`src/rtl/hazard_detection_unit_pkg.sv`:
```
// Shared pipeline definitions: FSM encoding, register address width and
// forwarding mux selects used by the hazard unit and the forwarding logic.
package hazard_detection_unit_pkg;

    localparam int ADDR_W = 5;

    typedef enum logic {
        RUN      = 1'b0,
        MEM_WAIT = 1'b1
    } state_t;

    localparam logic [1:0] FWD_NONE   = 2'b00;
    localparam logic [1:0] FWD_MEM_WB = 2'b01;
    localparam logic [1:0] FWD_EX_MEM = 2'b10;

endpackage

```
`src/rtl/hazard_detection_unit_if.sv`:
```
// Bundle of pipeline-register observations and hazard controls exchanged
// between the pipeline datapath (master) and the hazard unit (slave).
interface hazard_detection_unit_if #(
    parameter int ADDR_W = hazard_detection_unit_pkg::ADDR_W,
    parameter int CNT_W  = 16
);
    logic              ID_EX_MemRead;
    logic [ADDR_W-1:0] ID_EX_Register_Rd;
    logic [ADDR_W-1:0] IF_ID_Register_Rs1;
    logic [ADDR_W-1:0] IF_ID_Register_Rs2;
    logic              IF_ID_Uses_Rs2;
    logic              branch_taken;
    logic              mem_req;
    logic              mem_ready;
    logic              PC_Write;
    logic              IF_ID_Write;
    logic              IF_ID_Flush;
    logic              ID_EX_Flush;
    logic              EX_MEM_Stall;
    logic              hazard_selector;
    logic [CNT_W-1:0]  stall_count;
    logic [CNT_W-1:0]  flush_count;

    modport master (
        output ID_EX_MemRead, ID_EX_Register_Rd, IF_ID_Register_Rs1,
               IF_ID_Register_Rs2, IF_ID_Uses_Rs2, branch_taken, mem_req, mem_ready,
        input  PC_Write, IF_ID_Write, IF_ID_Flush, ID_EX_Flush, EX_MEM_Stall,
               hazard_selector, stall_count, flush_count
    );

    modport slave (
        input  ID_EX_MemRead, ID_EX_Register_Rd, IF_ID_Register_Rs1,
               IF_ID_Register_Rs2, IF_ID_Uses_Rs2, branch_taken, mem_req, mem_ready,
        output PC_Write, IF_ID_Write, IF_ID_Flush, ID_EX_Flush, EX_MEM_Stall,
               hazard_selector, stall_count, flush_count
    );
endinterface

```
`src/rtl/hazard_detection_unit_sat_counter.sv`:
```
// Saturating up-counter used for the stall/flush performance counters.
module sat_counter #(
    parameter int CNT_W = 16
) (
    input  logic             clk,
    input  logic             reset,
    input  logic             inc,
    output logic [CNT_W-1:0] count
);

    // Count up on inc, sticking at all-ones.
    always_ff @(posedge clk or posedge reset) begin
        if (reset)
            count <= '0;
        else if (inc && (count != {CNT_W{1'b1}}))
            count <= count + 1'b1;
    end

endmodule

```
`src/rtl/hazard_detection_unit.sv`:
```
// ID-stage hazard unit: load-use bubbles, taken-branch flushes and
// data-memory wait freezes, with a branch remembered across a memory wait.
module hazard_detection_unit
    import hazard_detection_unit_pkg::*;
#(
    parameter int ADDR_W = hazard_detection_unit_pkg::ADDR_W,
    parameter int CNT_W  = 16
) (
    input  logic                    clk,
    input  logic                    reset,
    hazard_detection_unit_if.slave  hif
);

    state_t            state;
    logic              pending_flush;
    logic              load_use;
    logic [ADDR_W-1:0] rd;
    logic              pc_write, if_id_write, if_id_flush, id_ex_flush, ex_mem_stall;

    assign rd = hif.ID_EX_Register_Rd;

    // x0 never creates a dependency; rs2 only matters when the ID instruction reads it.
    assign load_use = hif.ID_EX_MemRead && (rd != '0) &&
                      ((rd == hif.IF_ID_Register_Rs1) ||
                       (hif.IF_ID_Uses_Rs2 && (rd == hif.IF_ID_Register_Rs2)));

    // Combinational control decode; a branch flush always wins over load-use.
    always_comb begin
        pc_write     = 1'b1;
        if_id_write  = 1'b1;
        if_id_flush  = 1'b0;
        id_ex_flush  = 1'b0;
        ex_mem_stall = 1'b0;
        if (!reset) begin
            case (state)
                RUN: begin
                    if (hif.mem_req && !hif.mem_ready) begin
                        pc_write     = 1'b0;
                        if_id_write  = 1'b0;
                        ex_mem_stall = 1'b1;
                    end else if (hif.branch_taken) begin
                        if_id_flush = 1'b1;
                        id_ex_flush = 1'b1;
                    end else if (load_use) begin
                        pc_write    = 1'b0;
                        if_id_write = 1'b0;
                        id_ex_flush = 1'b1;
                    end
                end
                MEM_WAIT: begin
                    if (!hif.mem_ready) begin
                        pc_write     = 1'b0;
                        if_id_write  = 1'b0;
                        ex_mem_stall = 1'b1;
                    end else if (pending_flush || hif.branch_taken) begin
                        if_id_flush = 1'b1;
                        id_ex_flush = 1'b1;
                    end else if (load_use) begin
                        pc_write    = 1'b0;
                        if_id_write = 1'b0;
                        id_ex_flush = 1'b1;
                    end
                end
                default: ;
            endcase
        end
    end

    // FSM, deferred-branch flag and registered bubble indicator.
    always_ff @(posedge clk or posedge reset) begin
        if (reset) begin
            state           <= RUN;
            pending_flush   <= 1'b0;
            hif.hazard_selector <= 1'b0;
        end else begin
            hif.hazard_selector <= id_ex_flush;
            case (state)
                RUN: begin
                    if (hif.mem_req && !hif.mem_ready) begin
                        state         <= MEM_WAIT;
                        pending_flush <= hif.branch_taken;
                    end
                end
                MEM_WAIT: begin
                    if (!hif.mem_ready) begin
                        pending_flush <= pending_flush | hif.branch_taken;
                    end else begin
                        pending_flush <= 1'b0;
                        state         <= RUN;
                    end
                end
                default: state <= RUN;
            endcase
        end
    end

    assign hif.PC_Write     = pc_write;
    assign hif.IF_ID_Write  = if_id_write;
    assign hif.IF_ID_Flush  = if_id_flush;
    assign hif.ID_EX_Flush  = id_ex_flush;
    assign hif.EX_MEM_Stall = ex_mem_stall;

    sat_counter #(.CNT_W(CNT_W)) u_stall_cnt (
        .clk   (clk),
        .reset (reset),
        .inc   (!pc_write),
        .count (hif.stall_count)
    );

    sat_counter #(.CNT_W(CNT_W)) u_flush_cnt (
        .clk   (clk),
        .reset (reset),
        .inc   (if_id_flush),
        .count (hif.flush_count)
    );

endmodule

```
`src/flat_wrapper.sv`:
```
// flat-port wrapper written by rule: the top's interface ports become plain ports
module hazard_detection_unit_flat import hazard_detection_unit_pkg::*;
#(
    parameter int ADDR_W = hazard_detection_unit_pkg::ADDR_W,
    parameter int CNT_W  = 16
)
  (clk, reset, hif_ID_EX_MemRead, hif_ID_EX_Register_Rd, hif_IF_ID_Register_Rs1, hif_IF_ID_Register_Rs2, hif_IF_ID_Uses_Rs2, hif_branch_taken, hif_mem_req, hif_mem_ready, hif_PC_Write, hif_IF_ID_Write, hif_IF_ID_Flush, hif_ID_EX_Flush, hif_EX_MEM_Stall, hif_hazard_selector, hif_stall_count, hif_flush_count);
  hazard_detection_unit_if #(.ADDR_W(ADDR_W), .CNT_W(CNT_W)) hif_i ();
  input  logic clk;
  input  logic reset;
  input wire logic [$bits(hif_i.ID_EX_MemRead)-1:0] hif_ID_EX_MemRead;
  input wire logic [$bits(hif_i.ID_EX_Register_Rd)-1:0] hif_ID_EX_Register_Rd;
  input wire logic [$bits(hif_i.IF_ID_Register_Rs1)-1:0] hif_IF_ID_Register_Rs1;
  input wire logic [$bits(hif_i.IF_ID_Register_Rs2)-1:0] hif_IF_ID_Register_Rs2;
  input wire logic [$bits(hif_i.IF_ID_Uses_Rs2)-1:0] hif_IF_ID_Uses_Rs2;
  input wire logic [$bits(hif_i.branch_taken)-1:0] hif_branch_taken;
  input wire logic [$bits(hif_i.mem_req)-1:0] hif_mem_req;
  input wire logic [$bits(hif_i.mem_ready)-1:0] hif_mem_ready;
  output wire logic [$bits(hif_i.PC_Write)-1:0] hif_PC_Write;
  output wire logic [$bits(hif_i.IF_ID_Write)-1:0] hif_IF_ID_Write;
  output wire logic [$bits(hif_i.IF_ID_Flush)-1:0] hif_IF_ID_Flush;
  output wire logic [$bits(hif_i.ID_EX_Flush)-1:0] hif_ID_EX_Flush;
  output wire logic [$bits(hif_i.EX_MEM_Stall)-1:0] hif_EX_MEM_Stall;
  output wire logic [$bits(hif_i.hazard_selector)-1:0] hif_hazard_selector;
  output wire logic [$bits(hif_i.stall_count)-1:0] hif_stall_count;
  output wire logic [$bits(hif_i.flush_count)-1:0] hif_flush_count;
  assign hif_i.ID_EX_MemRead = hif_ID_EX_MemRead;
  assign hif_i.ID_EX_Register_Rd = hif_ID_EX_Register_Rd;
  assign hif_i.IF_ID_Register_Rs1 = hif_IF_ID_Register_Rs1;
  assign hif_i.IF_ID_Register_Rs2 = hif_IF_ID_Register_Rs2;
  assign hif_i.IF_ID_Uses_Rs2 = hif_IF_ID_Uses_Rs2;
  assign hif_i.branch_taken = hif_branch_taken;
  assign hif_i.mem_req = hif_mem_req;
  assign hif_i.mem_ready = hif_mem_ready;
  assign hif_PC_Write = hif_i.PC_Write;
  assign hif_IF_ID_Write = hif_i.IF_ID_Write;
  assign hif_IF_ID_Flush = hif_i.IF_ID_Flush;
  assign hif_ID_EX_Flush = hif_i.ID_EX_Flush;
  assign hif_EX_MEM_Stall = hif_i.EX_MEM_Stall;
  assign hif_hazard_selector = hif_i.hazard_selector;
  assign hif_stall_count = hif_i.stall_count;
  assign hif_flush_count = hif_i.flush_count;
  hazard_detection_unit #(.ADDR_W(ADDR_W), .CNT_W(CNT_W)) u_core (.clk(clk), .reset(reset), .hif(hif_i));
endmodule
```
`config.mk`:
```
export PLATFORM = asap7
export DESIGN_NAME = hazard_detection_unit_flat
export DESIGN_NICKNAME = d
export VERILOG_FILES = /design/src/rtl/hazard_detection_unit_pkg.sv /design/src/rtl/hazard_detection_unit_if.sv /design/src/rtl/hazard_detection_unit_sat_counter.sv /design/src/rtl/hazard_detection_unit.sv /design/src/flat_wrapper.sv
export SDC_FILE = /design/constraint.sdc
export NUM_CORES = 1
export LEC_CHECK = 0
export BUFFER_PORTS_ARGS = -buffer_cell BUFx2_ASAP7_75t_R
export CAP_MARGIN = 5
export CORE_ASPECT_RATIO = 0.75
export CORE_MARGIN = 2.5
export CORE_UTILIZATION = 50
export CORNER = BC
export DETAILED_ROUTE_END_ITERATION = 10
export PLACE_DENSITY = 0.77
export SYNTH_ARGS = -nofsm -noshare
export SYNTH_HDL_FRONTEND = slang
export SYNTH_SLANG_ARGS = --single-unit
```
`constraint.sdc`:
```
# times in ps, capacitances in fF
create_clock -name clk -period 360 [get_ports clk]
set_input_delay 54 -clock clk [delete_from_list [all_inputs] [get_ports clk]]
set_output_delay 54 -clock clk [all_outputs]
set_load 2 [all_outputs]
```
======== After elaboration in Yosys (flattened, before gate mapping) ========
Cells that the tools add are included.
cells by class
  add/sub/neg operators ................... 2
  equality and inequality tests ........... 5
  multiplexer cells ....................... 27
  bitwise operators ....................... 2
  reductions and logical operators ........ 11
operators by type and width
  cell                                                   count
  adder 16 x 1 -> 16 bit, second input constant          2
  inequality test 16 bit, second input constant          2
  2-to-1 mux 1 bit                                       22
  == test 5 bit                                          2
  one-hot mux 1 bit (2 select lines)                     5
  logical AND 1 bit                                      6
  nonzero test 5 bit                                     1
  logical NOT 1 bit                                      2
  logical OR 1 bit                                       2
  inequality test 2 x 1 -> 1 bit, second input constant  1
  NOT 1 bit                                              1
  OR 1 bit                                               1
storage, ports and cells
  flip-flop bits (word level) ............. 35
  input port bits ......................... 22
  output and inout port bits .............. 38
  word-level logic and storage cells ...... 52

======== Logic depth before layout (Yosys ltp) ========
Gate-level depths: netlist (run 1).
  depth in word-level cells ............... 11
  mapped depth ............................ 8
  gate-level depth less buffers ........... 6

======== Cells and area by module ========
A second synthesis (run 1) with hierarchy kept.
second synthesis, totals
  cells, all modules ...................... 229
  area total of the unflattened synthesis .. 32.353 µm²
by module, submodules not included
  module                 times used  cells each  area an instance (µm²)  sequential area each (µm²)
  sat_counter            2           91          13.297                  6.065
  hazard_detection_unit  1           47          5.759                   1.137

======== Least setup slack after synthesis (run 1) ========
Ideal clock, no wire load.
  path kind ............................... input -> output
  start ................................... in reset
  end ..................................... out hif_PC_Write
  arrival time ............................ 211.4 ps
  required time ........................... 306.0 ps
  path slack .............................. 94.6 ps
  cell stages on the path ................. 4
  path buffers ............................ 1
  cells stage by stage .................... INVx1 AND2x2 AOI21x1 BUFx2
between the ends
  longest elaborated chain between the ends .. 1
RTL lines
  what              RTL line            source
  from (decl)       flat_wrapper.sv:10  input logic reset;
  2-to-1 mux 1 bit  --
  to (decl)         flat_wrapper.sv:19  output wire logic [$bits(hif_i.PC_Write)-1:0] hif_PC_Write;
No other way between the ends.

======== Worst setup path after layout (run 1) ========
  start ................................... reg u_core.u_flush_cnt.count[1]
  end ..................................... reg u_core.u_flush_cnt.count[8]
between the ends
  longest elaborated chain between the ends .. 2
RTL lines
  what                                                                            RTL line                                 source
  from (decl)                                                                     hazard_detection_unit_sat_counter.sv:8   output logic [CNT_W-1:0] count
  from (signal assigned)                                                          hazard_detection_unit_sat_counter.sv:16  count <= count + 1'b1;
  parallel branches: the longest is 2 deep, another holds adder 16 x 1 -> 16 bit  --
Several ways; the timed one is not identified.
A chain may end at the register's enable or synchronous reset.

==> results of run 1 <==
sequential cells by signal, summed over array words and instances, names as in the netlist:
name,cells
u_core.hif.hazard_selector,1
u_core.state,1
u_core.pending_flush,1
u_core.u_stall_cnt.count,16
u_core.u_flush_cnt.count,16
routing by layer:
layer	part of all wire, %	routed length [um]
M2	38	231
M3	38	236
M4	19	114
M5	5.4	33
M6	0	0
M7	0	0
how the worst max path moves through the flow:
| stage | slack [ps] | end | cells past startpoint |
|---|---|---|---|
| finish | 74 | u_core.u_flush_cnt.count[8] | 6 |
| CTS | 75 | u_core.u_flush_cnt.count[8] | 6 |
| floorplan | 95 | hif_PC_Write | 4 |
| detailed placement | 79 | u_core.u_flush_cnt.count[8] | 6 |
| global placement | 83 | u_core.u_flush_cnt.count[8] | 6 |
| global route | 68 | u_core.u_flush_cnt.count[8] | 6 |
area by class of cell:
class                      count  area share [%]
timing repair buffer          60            11.8
clock inverter                 1           0.236
tap                           46            3.61
clock buffer                   7            1.81
sequential                    35            35.7
inverter                      43            5.06
tie                           35            4.12
multi-input combinational    114            37.6
metrics by stage:
step	std cells	hold WS, ps	util (%)
2_1_floorplan	232	37.8	-
3_5_place_dp	333	39.3	66.6
3_3_place_gp	333	39.5	66.6
6_report	341	25.2	67.9
4_1_cts	341	24.4	67.9
5_1_grt	341	22.7	67.9
critical path, stage by stage (launching register included):
cell and delay [ps]:
DFFASRHQNx1 58, OR5x1 52, OR5x1 44, OR2x6 23, OAI21x1 41, OR5x1 32
XNOR2x2 21
power by group:
| group | switching [mW] | internal, mW |
|---|---|---|
| Sequential | 0.0521 | 0.190 |
| Combinational | 0.103 | 0.125 |
| Clock | 0.0512 | 0.0428 |
Yosys cell counts (2+ instances only):
| cell type | count |
|---|---|
| INVx1 | 43 |
| DFFASRHQNx1 | 35 |
| XNOR2x2 | 28 |
| AND3x1 | 9 |
| OR4x1 | 8 |
| OAI21x1 | 7 |
| OR3x1 | 7 |
| AND2x2 | 6 |
| AND4x1 | 5 |
| OR5x1 | 5 |
| AOI21x1 | 4 |
| NAND2x1 | 4 |
| NOR2x1 | 4 |
| OA21x2 | 4 |
| OR3x2 | 4 |
| XNOR2x1 | 4 |
| BUFx2 | 3 |
| OR4x2 | 3 |
| AND5x1 | 2 |
| OA211x2 | 2 |
cells by family after synthesis:
kind of cell           count (synthesis)  share of synthesized area [%]
AND/OR/NAND/NOR                       60                           20.1
buffers and inverters                 48                           7.88
flip-flops                            35                           44.8
XOR/XNOR                              33                           18.1
AO/OA/AOI/OAI                         21                           9.01
other                                  1                          0.148
==> results.txt, run 1 <==
Wire length per cell = 1.80 um
Final Cycle Share = 79.5%
Hold Path Stages = 2
Share of cells above drive strength 1 = 40.7%
TritonCTS clock tree = built
Root buf cell = BUFx2
Worst hold endpoint = u_core.hif.hazard_selector
Hold Crit Start = reset
Max Clock Skew = 3.20 ps
Clk slew on worst S/H paths = 24 ps
FILL cells = 325
Clock Tree Buf Depth = 2
Detailed Route Iter0 Violations = 76
Final hold vios = 0
Max-cap violation count = 0
Worst-skew pair later-pin latency = 38 ps
CTS H-tree depth = 2
Period minus WS final = 286 ps
Core box area = 54.7 sq um
CTS resizes = 0
R2R Setup Slk = 74 ps
Crit-path max FO = 16
Place WS = 79.1 ps
Outcome = finished, final reports clean
Setup WS post-layout = 73.6 ps
Leak = 20.2 nW
CP startpoint kind = flip-flop
Register area share after synthesis = 44.8%
RSZ-0062 raised after global routing = no
Die area = 162 sq um
PD cells = 15200 nW/um^2
Relative slew slack = 73.5%
Synth area leaders = DFFASRHQNx1 45%, XNOR2x2 15%, INVx1 6.4%
Area grow syn2layout = 25.4%
Vias = 2062
Total power = 0.564 mW
M4 usage in global routing = 3.95%
Post-CTS Setup Bufs = 0
M2 Use GR = 10.3%
Most frequent cells in the layout = 65 x BUFx2, 43 x INVx1, 35 x DFFASRHQNx1, 35 x TIEHIx1, 28 x XNOR2x2
Total grt overflow = 0
Initial core utilization = 54.2%
Post-route cell area = 37.1 sq um
M3 usage = 7.51%
Grt peak-use layer = M2
Vias per Instance = 6.05
Post-synth cell types = 31
Synthesis-stage register bit count = 35
Max Slew Vio Count = 0
Worst Hold Class = input pin to flip-flop
Placed Area = 36.4 sq um
Avg Inst Size Synth = 0.150 sq um
Yosys top cell by area = DFFASRHQNx1
Die height = 11.7 um
Setup Viol. Count Final = 0
Row cnt = 23
Crit path DAT = 313 ps
Clk sink count = 35
Area of the multi-input gates = 14.0 sq um
Commonest non-fill, non-tap cell in the layout = BUFx2
Sequential cell area = 13.3 sq um
Critical path type = flip-flop to flip-flop
FFs w/ async S/R, synth = 100%
Drt total wl = 615 um
First-pass GRT wire length = 983 um
Nets@finish = 316
Ys flop type = DFFASRHQNx1
Gr usage total = 4.77%
YS warnings = 1
Final ANT Viol Nets = 0
CTS Buf Count = 5
Worst R2R Path Depth = 6
Detailed Routing Iterations Pass 1 = 4
Syn Inst Count = 198
Least-Margin Pin Slew = 84.8 ps
Vias in the first global route = 1836
# DRC = 0
Setup crit start = u_core.u_flush_cnt.count[1]
Post-route setup TNS = 0 ps
Pin count of the biggest net entering global routing = 28
Post-DP HPWL = 518 um
FF-to-FF End = u_core.u_flush_cnt.count[8]
Peak Freq = 3.49 GHz
Hold-fix buffers, CTS = 0
VDD IR max = 0.00660 V
Critical Path Sink Type = flip-flop
RD Place Congestion = 0.531
Die W = 13.9 um
Ant. Diodes = 0
Port Buf Inserts = 59
RR Startpoint = u_core.u_flush_cnt.count[1]
Top Ports = 60
Post-synth top area share = 44.8%
Post-Syn Area = 29.6 sq um
Worst path required time = 386 ps
(Power assumes the default switching activity.)
==> run 2, diff against run 1 <==
--- a/config.mk
+++ b/config.mk
@@ -9,10 +9,10 @@
 export CAP_MARGIN = 5
 export CORE_ASPECT_RATIO = 0.75
 export CORE_MARGIN = 2.5
-export CORE_UTILIZATION = 50
+export CORE_UTILIZATION = 49
 export CORNER = BC
 export DETAILED_ROUTE_END_ITERATION = 10
-export PLACE_DENSITY = 0.77
+export PLACE_DENSITY = 0.78
 export SYNTH_ARGS = -nofsm -noshare
 export SYNTH_HDL_FRONTEND = slang
 export SYNTH_SLANG_ARGS = --single-unit
==> constraint.sdc (replaced) <==
# times in ps, capacitances in fF
create_clock -name clk -period 260 [get_ports clk]
set_input_delay 39 -clock clk [delete_from_list [all_inputs] [get_ports clk]]
set_output_delay 39 -clock clk [all_outputs]
set_load 2 [all_outputs]
==> run 2 against run 1 <==
  * Clock skew grew 0.72 ps
  * Critical path depth is the same
  * Global-route usage shrank 0.17 points
  * Routed wire length shrank 0.98%
  * Non-clock buffer count grew 6
  * Via count grew 1.2%
  * Cell area grew 1.5%
  * Core utilization shrank 2.6 points
  * Cell count grew 2.3%
  * Register-to-register slack lost 68 ps
  * Critical path type unchanged
  * Largest cell class unchanged
==> results.txt, run 2 (same netlist as run 1, synthesis figures left out) <==
Initial core utilization = 51.3%
Peak Freq = 3.93 GHz
Leak = 20.7 nW
Post-CTS Setup Bufs = 0
Combinational power share = 42.6%
Nets@finish = 322
Post-route setup TNS = 0 ps
R2R Setup Slk = 6 ps
Critical Path Sink Type = flip-flop
RR Startpoint = u_core.u_flush_cnt.count[2]
FF-to-FF End = u_core.u_flush_cnt.count[8]
Net Switching = 0.284 mW
Vias in the first global route = 1941
Clk slew on worst S/H paths = 22 ps
Clock share of power = 16.1%
Max Slew Vio Count = 0
Area grow syn2layout = 27.3%
Commonest non-fill, non-tap cell in the layout = BUFx2
Post-route cell area = 37.7 sq um
DR WL M3 = 267 um
Regs by FF count = u_core.u_flush_cnt.count (16), u_core.u_stall_cnt.count (16)
Relative slew slack = 75.5%
Vias = 2086
Post-DP HPWL = 516 um
Drt total wl = 609 um
Wire length per cell = 1.74 um
Die W = 14.0 um
Die area = 164 sq um
Clock Tree Buf Depth = 2
Detailed Routing Iterations Pass 1 = 4
RSZ-0062 raised after global routing = no
WL M2 = 210 um
Final Cycle Share = 97.8%
Cell Int Power = 0.508 mW
Sequential power share = 41.3%
CTS H-tree depth = 2
Top Ports = 60
Die height = 11.7 um
Gr usage total = 4.60%
Setup Viol. Count Final = 0
Max-cap violation count = 0
CP startpoint kind = flip-flop
M4 routed WL = 104 um
Ant. Diodes = 0
# DRC = 0
First-pass GRT wire length = 958 um
Vias per Instance = 5.98
Worst-skew pair later-pin latency = 38 ps
Worst Hold Class = input pin to async pin
Least-Margin Pin Slew = 78.3 ps
Detailed Route Iter0 Violations = 74
WHS = 7.94 ps
Clk sink count = 35
Total grt overflow = 0
Max layer used = M5
Placed Area = 37.0 sq um
Util after Layout = 65.3%
VDD IR max = 0.00427 V
Root buf cell = BUFx2
CTS Buf Count = 5
Final ANT Viol Nets = 0
CTS resizes = 0
Row cnt = 24
RD Place Congestion = 0.538
Outcome = finished, final reports clean
PD cells = 21000 nW/um^2
Period minus WS final = 254 ps
Finished Layout Cells = 349
Placed insts = 341
Share of cells above drive strength 1 = 41.9%
Hold-fix buffers, CTS = 0
Final hold vios = 0
Switching portion of total power = 35.8%
Worst path required time = 285 ps
TritonCTS clock tree = built
Core box area = 57.7 sq um
Most frequent cells in the layout = 66 x BUFx2, 43 x INVx1, 35 x DFFASRHQNx1, 35 x TIEHIx1, 28 x XNOR2x2
Critical path type = flip-flop to flip-flop
Pin count of the biggest net entering global routing = 33
Port Buf Inserts = 59
Crit-path max FO = 13
Max Clock Skew = 3.93 ps
Crit path DAT = 279 ps
Worst R2R Path Depth = 6
## run 2: changes by cell type in the layout (fill, tap and decap cells not counted)
cell,delta
BUFx2,+1
INVx4,-1
BUFx3,+6
## run 2: metrics by stage
step | total power [mW] | setup slack [ps]
after floorplan | 0.561 | 10.3
after global placement | 0.670 | 16.5
after detailed placement | 0.676 | 11.3
after CTS | 0.799 | 7.85
after global routing | 0.824 | 1.11
final | 0.792 | 5.84
## run 2: cell type report
class                      count  area, sq um
clock buffer                   8        0.744
multi-input combinational    114         14.0
tap                           48         1.40
fill                         316         20.0
inverter                      43         1.88
timing repair buffer          66         4.91
sequential                    35         13.3
tie                           35         1.53
## run 2: worst max-delay path by stage
| stage | from | end | slack [ps] | cells after the start |
|---|---|---|---|---|
| finish | u_core.u_flush_cnt.count[2] | u_core.u_flush_cnt.count[8] | 6 | 6 |
| global route | u_core.u_flush_cnt.count[2] | u_core.u_flush_cnt.count[8] | 1 | 6 |
| CTS | u_core.u_flush_cnt.count[2] | u_core.u_flush_cnt.count[8] | 8 | 6 |
| detailed placement | u_core.u_flush_cnt.count[2] | u_core.u_flush_cnt.count[4] | 11 | 6 |
| global placement | u_core.u_flush_cnt.count[6] | u_core.u_flush_cnt.count[8] | 17 | 6 |
| floorplan | u_core.u_flush_cnt.count[1] | u_core.u_flush_cnt.count[7] | 10 | 8 |
## run 2: per-layer routing
layer / GRT usage, % / vias up
M1: - / 811
M2: 9.04 / 1124
M3: 8.13 / 118
M4: 3.86 / 33
M5: 1.69 / 0
M6: 0 / 0
M7: 0 / -
## run 2: power groups by stage
stage	clock, mW	sequential, mW	combinational (mW)
5_1_grt	0.136	0.332	0.357
2_1_floorplan	0	0.332	0.229
3_5_place_dp	0	0.333	0.343
4_1_cts	0.129	0.326	0.343
6_report	0.127	0.327	0.337
3_3_place_gp	0	0.330	0.340
## run 2: critical path, stage by stage, from the launching register on
cell,delay [ps]
DFFASRHQNx1,52
OR5x1,37
OR5x1,41
OR2x6,24
OAI21x1,35
OR5x1,30
XNOR2x2,21
==> run 3, diff against run 2 <==
==> constraint.sdc (replaced) <==
# times in ps, capacitances in fF
create_clock -name clk -period 260 [get_ports clk]
set_input_delay 0 -clock clk [delete_from_list [all_inputs] [get_ports clk]]
set_output_delay 0 -clock clk [all_outputs]
set_load 2 [all_outputs]
==> run 3 against run 2 <==
  * Core utilization grew 1.3 points
  * Flip-flop and latch count is the same
  * Cell area rose by 2.0%
  * Cell count grew 2.6%
  * Maximum frequency rose by 0.27%
  * Routed wire length grew 3.4%
  * Count of clock-buffer cells in the layout shrank 1
  * Via count up 1.0%
  * Critical path type unchanged
==> results.txt, run 3 (same netlist as run 1, synthesis figures left out) <==
Max Clock Skew = 3.93 ps
Clock Tree Buf Depth = 2
Max-cap violation count = 0
Period minus WS final = 253 ps
CTS H-tree depth = 2
Regs by FF count = u_core.u_flush_cnt.count (16), u_core.u_stall_cnt.count (16)
Hold Path Stages = 5
PD cells = 21000 nW/um^2
Crit-path slowest cell = DFFASRHQNx1
Post-route setup TNS = 0 ps
Die W = 14.0 um
Detailed Routing Iterations Pass 1 = 2
Post-DP HPWL = 528 um
Peak Freq = 3.95 GHz
Worst R2R Path Depth = 6
Detailed Route Iter0 Violations = 53
Ant. Diodes = 0
RSZ-0062 raised after global routing = no
CP startpoint kind = flip-flop
Root buf cell = BUFx2
M4 routed WL = 95 um
Relative slew slack = 76.7%
Max Slew Vio Count = 0
Max layer used = M5
Final hold vios = 0
Worst-skew pair later-pin latency = 38 ps
Vias per Instance = 5.89
Commonest non-fill, non-tap cell in the layout = BUFx2
Placed insts = 341
Worst path most repeated cell = OR5x1
Top Ports = 60
Critical Path Sink Type = flip-flop
Vias = 2107
Core box area = 57.7 sq um
Crit path DAT = 279 ps
Most frequent cells in the layout = 73 x BUFx2, 43 x INVx1, 35 x DFFASRHQNx1, 35 x TIEHIx1, 28 x XNOR2x2
RD Place Congestion = 0.547
Final ANT Viol Nets = 0
Leak = 21.2 nW
Share of cells above drive strength 1 = 43.5%
Setup Viol. Count Final = 0
CTS resizes = 0
Pin count of the biggest net entering global routing = 20
Worst hold endpoint = u_core.hif.hazard_selector
# DRC = 0
Drt total wl = 630 um
First-pass GRT wire length = 1010 um
Initial core utilization = 51.3%
TritonCTS clock tree = built
Die area = 164 sq um
Die height = 11.7 um
Final Cycle Share = 97.5%
Crit-path max FO = 13
Hold Crit Start = hif_ID_EX_MemRead
VDD IR max = 0.00491 V
Post-CTS Setup Bufs = 0
Vias in the first global route = 2028
Port Buf Inserts = 59
Area grow syn2layout = 29.9%
Worst path required time = 286 ps
DR WL M3 = 288 um
WHS = 7.74 ps
Sequence of cells on the critical path = OR5x1 > OR5x1 > OR2x6 > OAI21x1 > OR5x1 > XNOR2x2
WL M2 = 219 um
Max incr delay on CP = 51 ps
Least-Margin Pin Slew = 74.6 ps
Wire length per cell = 1.76 um
Critical path type = flip-flop to flip-flop
Finished Layout Cells = 358
R2R Setup Slk = 7 ps
FF-to-FF End = u_core.u_flush_cnt.count[8]
Row cnt = 24
Worst Hold Class = input pin to flip-flop
Clk slew on worst S/H paths = 24 ps
CTS Buf Count = 5
Nets@finish = 331
Outcome = finished, final reports clean
Gr usage total = 4.78%
Clk sink count = 35
Setup crit start = u_core.u_flush_cnt.count[2]
Total power = 0.808 mW
RR Startpoint = u_core.u_flush_cnt.count[2]
Total grt overflow = 0
## run 3: worst max path at each step
stage | endpoint | cells past startpoint
floorplan | u_core.u_flush_cnt.count[7] | 8
global placement | u_core.u_flush_cnt.count[8] | 6
detailed placement | u_core.u_flush_cnt.count[8] | 6
CTS | u_core.u_flush_cnt.count[8] | 6
global route | u_core.u_flush_cnt.count[8] | 6
finish | u_core.u_flush_cnt.count[8] | 6
## run 3: layout make-up
type                       count  area (sq um)
clock buffer                   7         0.773
clock inverter                 1        0.0729
fill                         312          19.3
inverter                      43          1.88
multi-input combinational    114          14.0
sequential                    35          13.3
tap                           48          1.40
tie                           35          1.53
timing repair buffer          75          5.57
## run 3: what timing repair did
action | CTS | global route
hold buffers | 8 | 1
hold endpoints to repair | 39 | 1
setup endpoints to repair | 0 | 0
## run 3: worst max-delay path: cells and delay by family, from the launching register on
kind                      cells  cell delay (ps)
and+or+nand+nor               4              132
DFF                           1               51
AOI/OAI and AO/OA             1               34
xor gates and xnor gates      1               21
## run 3: power by group
part           switching [mW]  leakage (nW)  internal, mW
Sequential             0.0628          4.12         0.263
Clock                  0.0696         0.647        0.0711
Combinational           0.156          16.5         0.185
Total                   0.288          21.2         0.520
## run 3: per-layer routing
metal	vias to the layer above	track usage, %
M3	128	9.13
M6	0	0
M5	0	1.42
M4	32	3.50
M1	828	-
M2	1119	9.34
M7	-	0
## run 3: stage by stage
stage	utilization, %	setup slack [ps]	instance area (sq um)
after floorplan	-	10.3	31.1
after global placement	64.0	16.6	37.0
after detailed placement	64.0	12.7	37.0
after CTS	66.5	8.00	38.4
after global routing	66.6	0.676	38.5
final	66.6	6.53	38.5
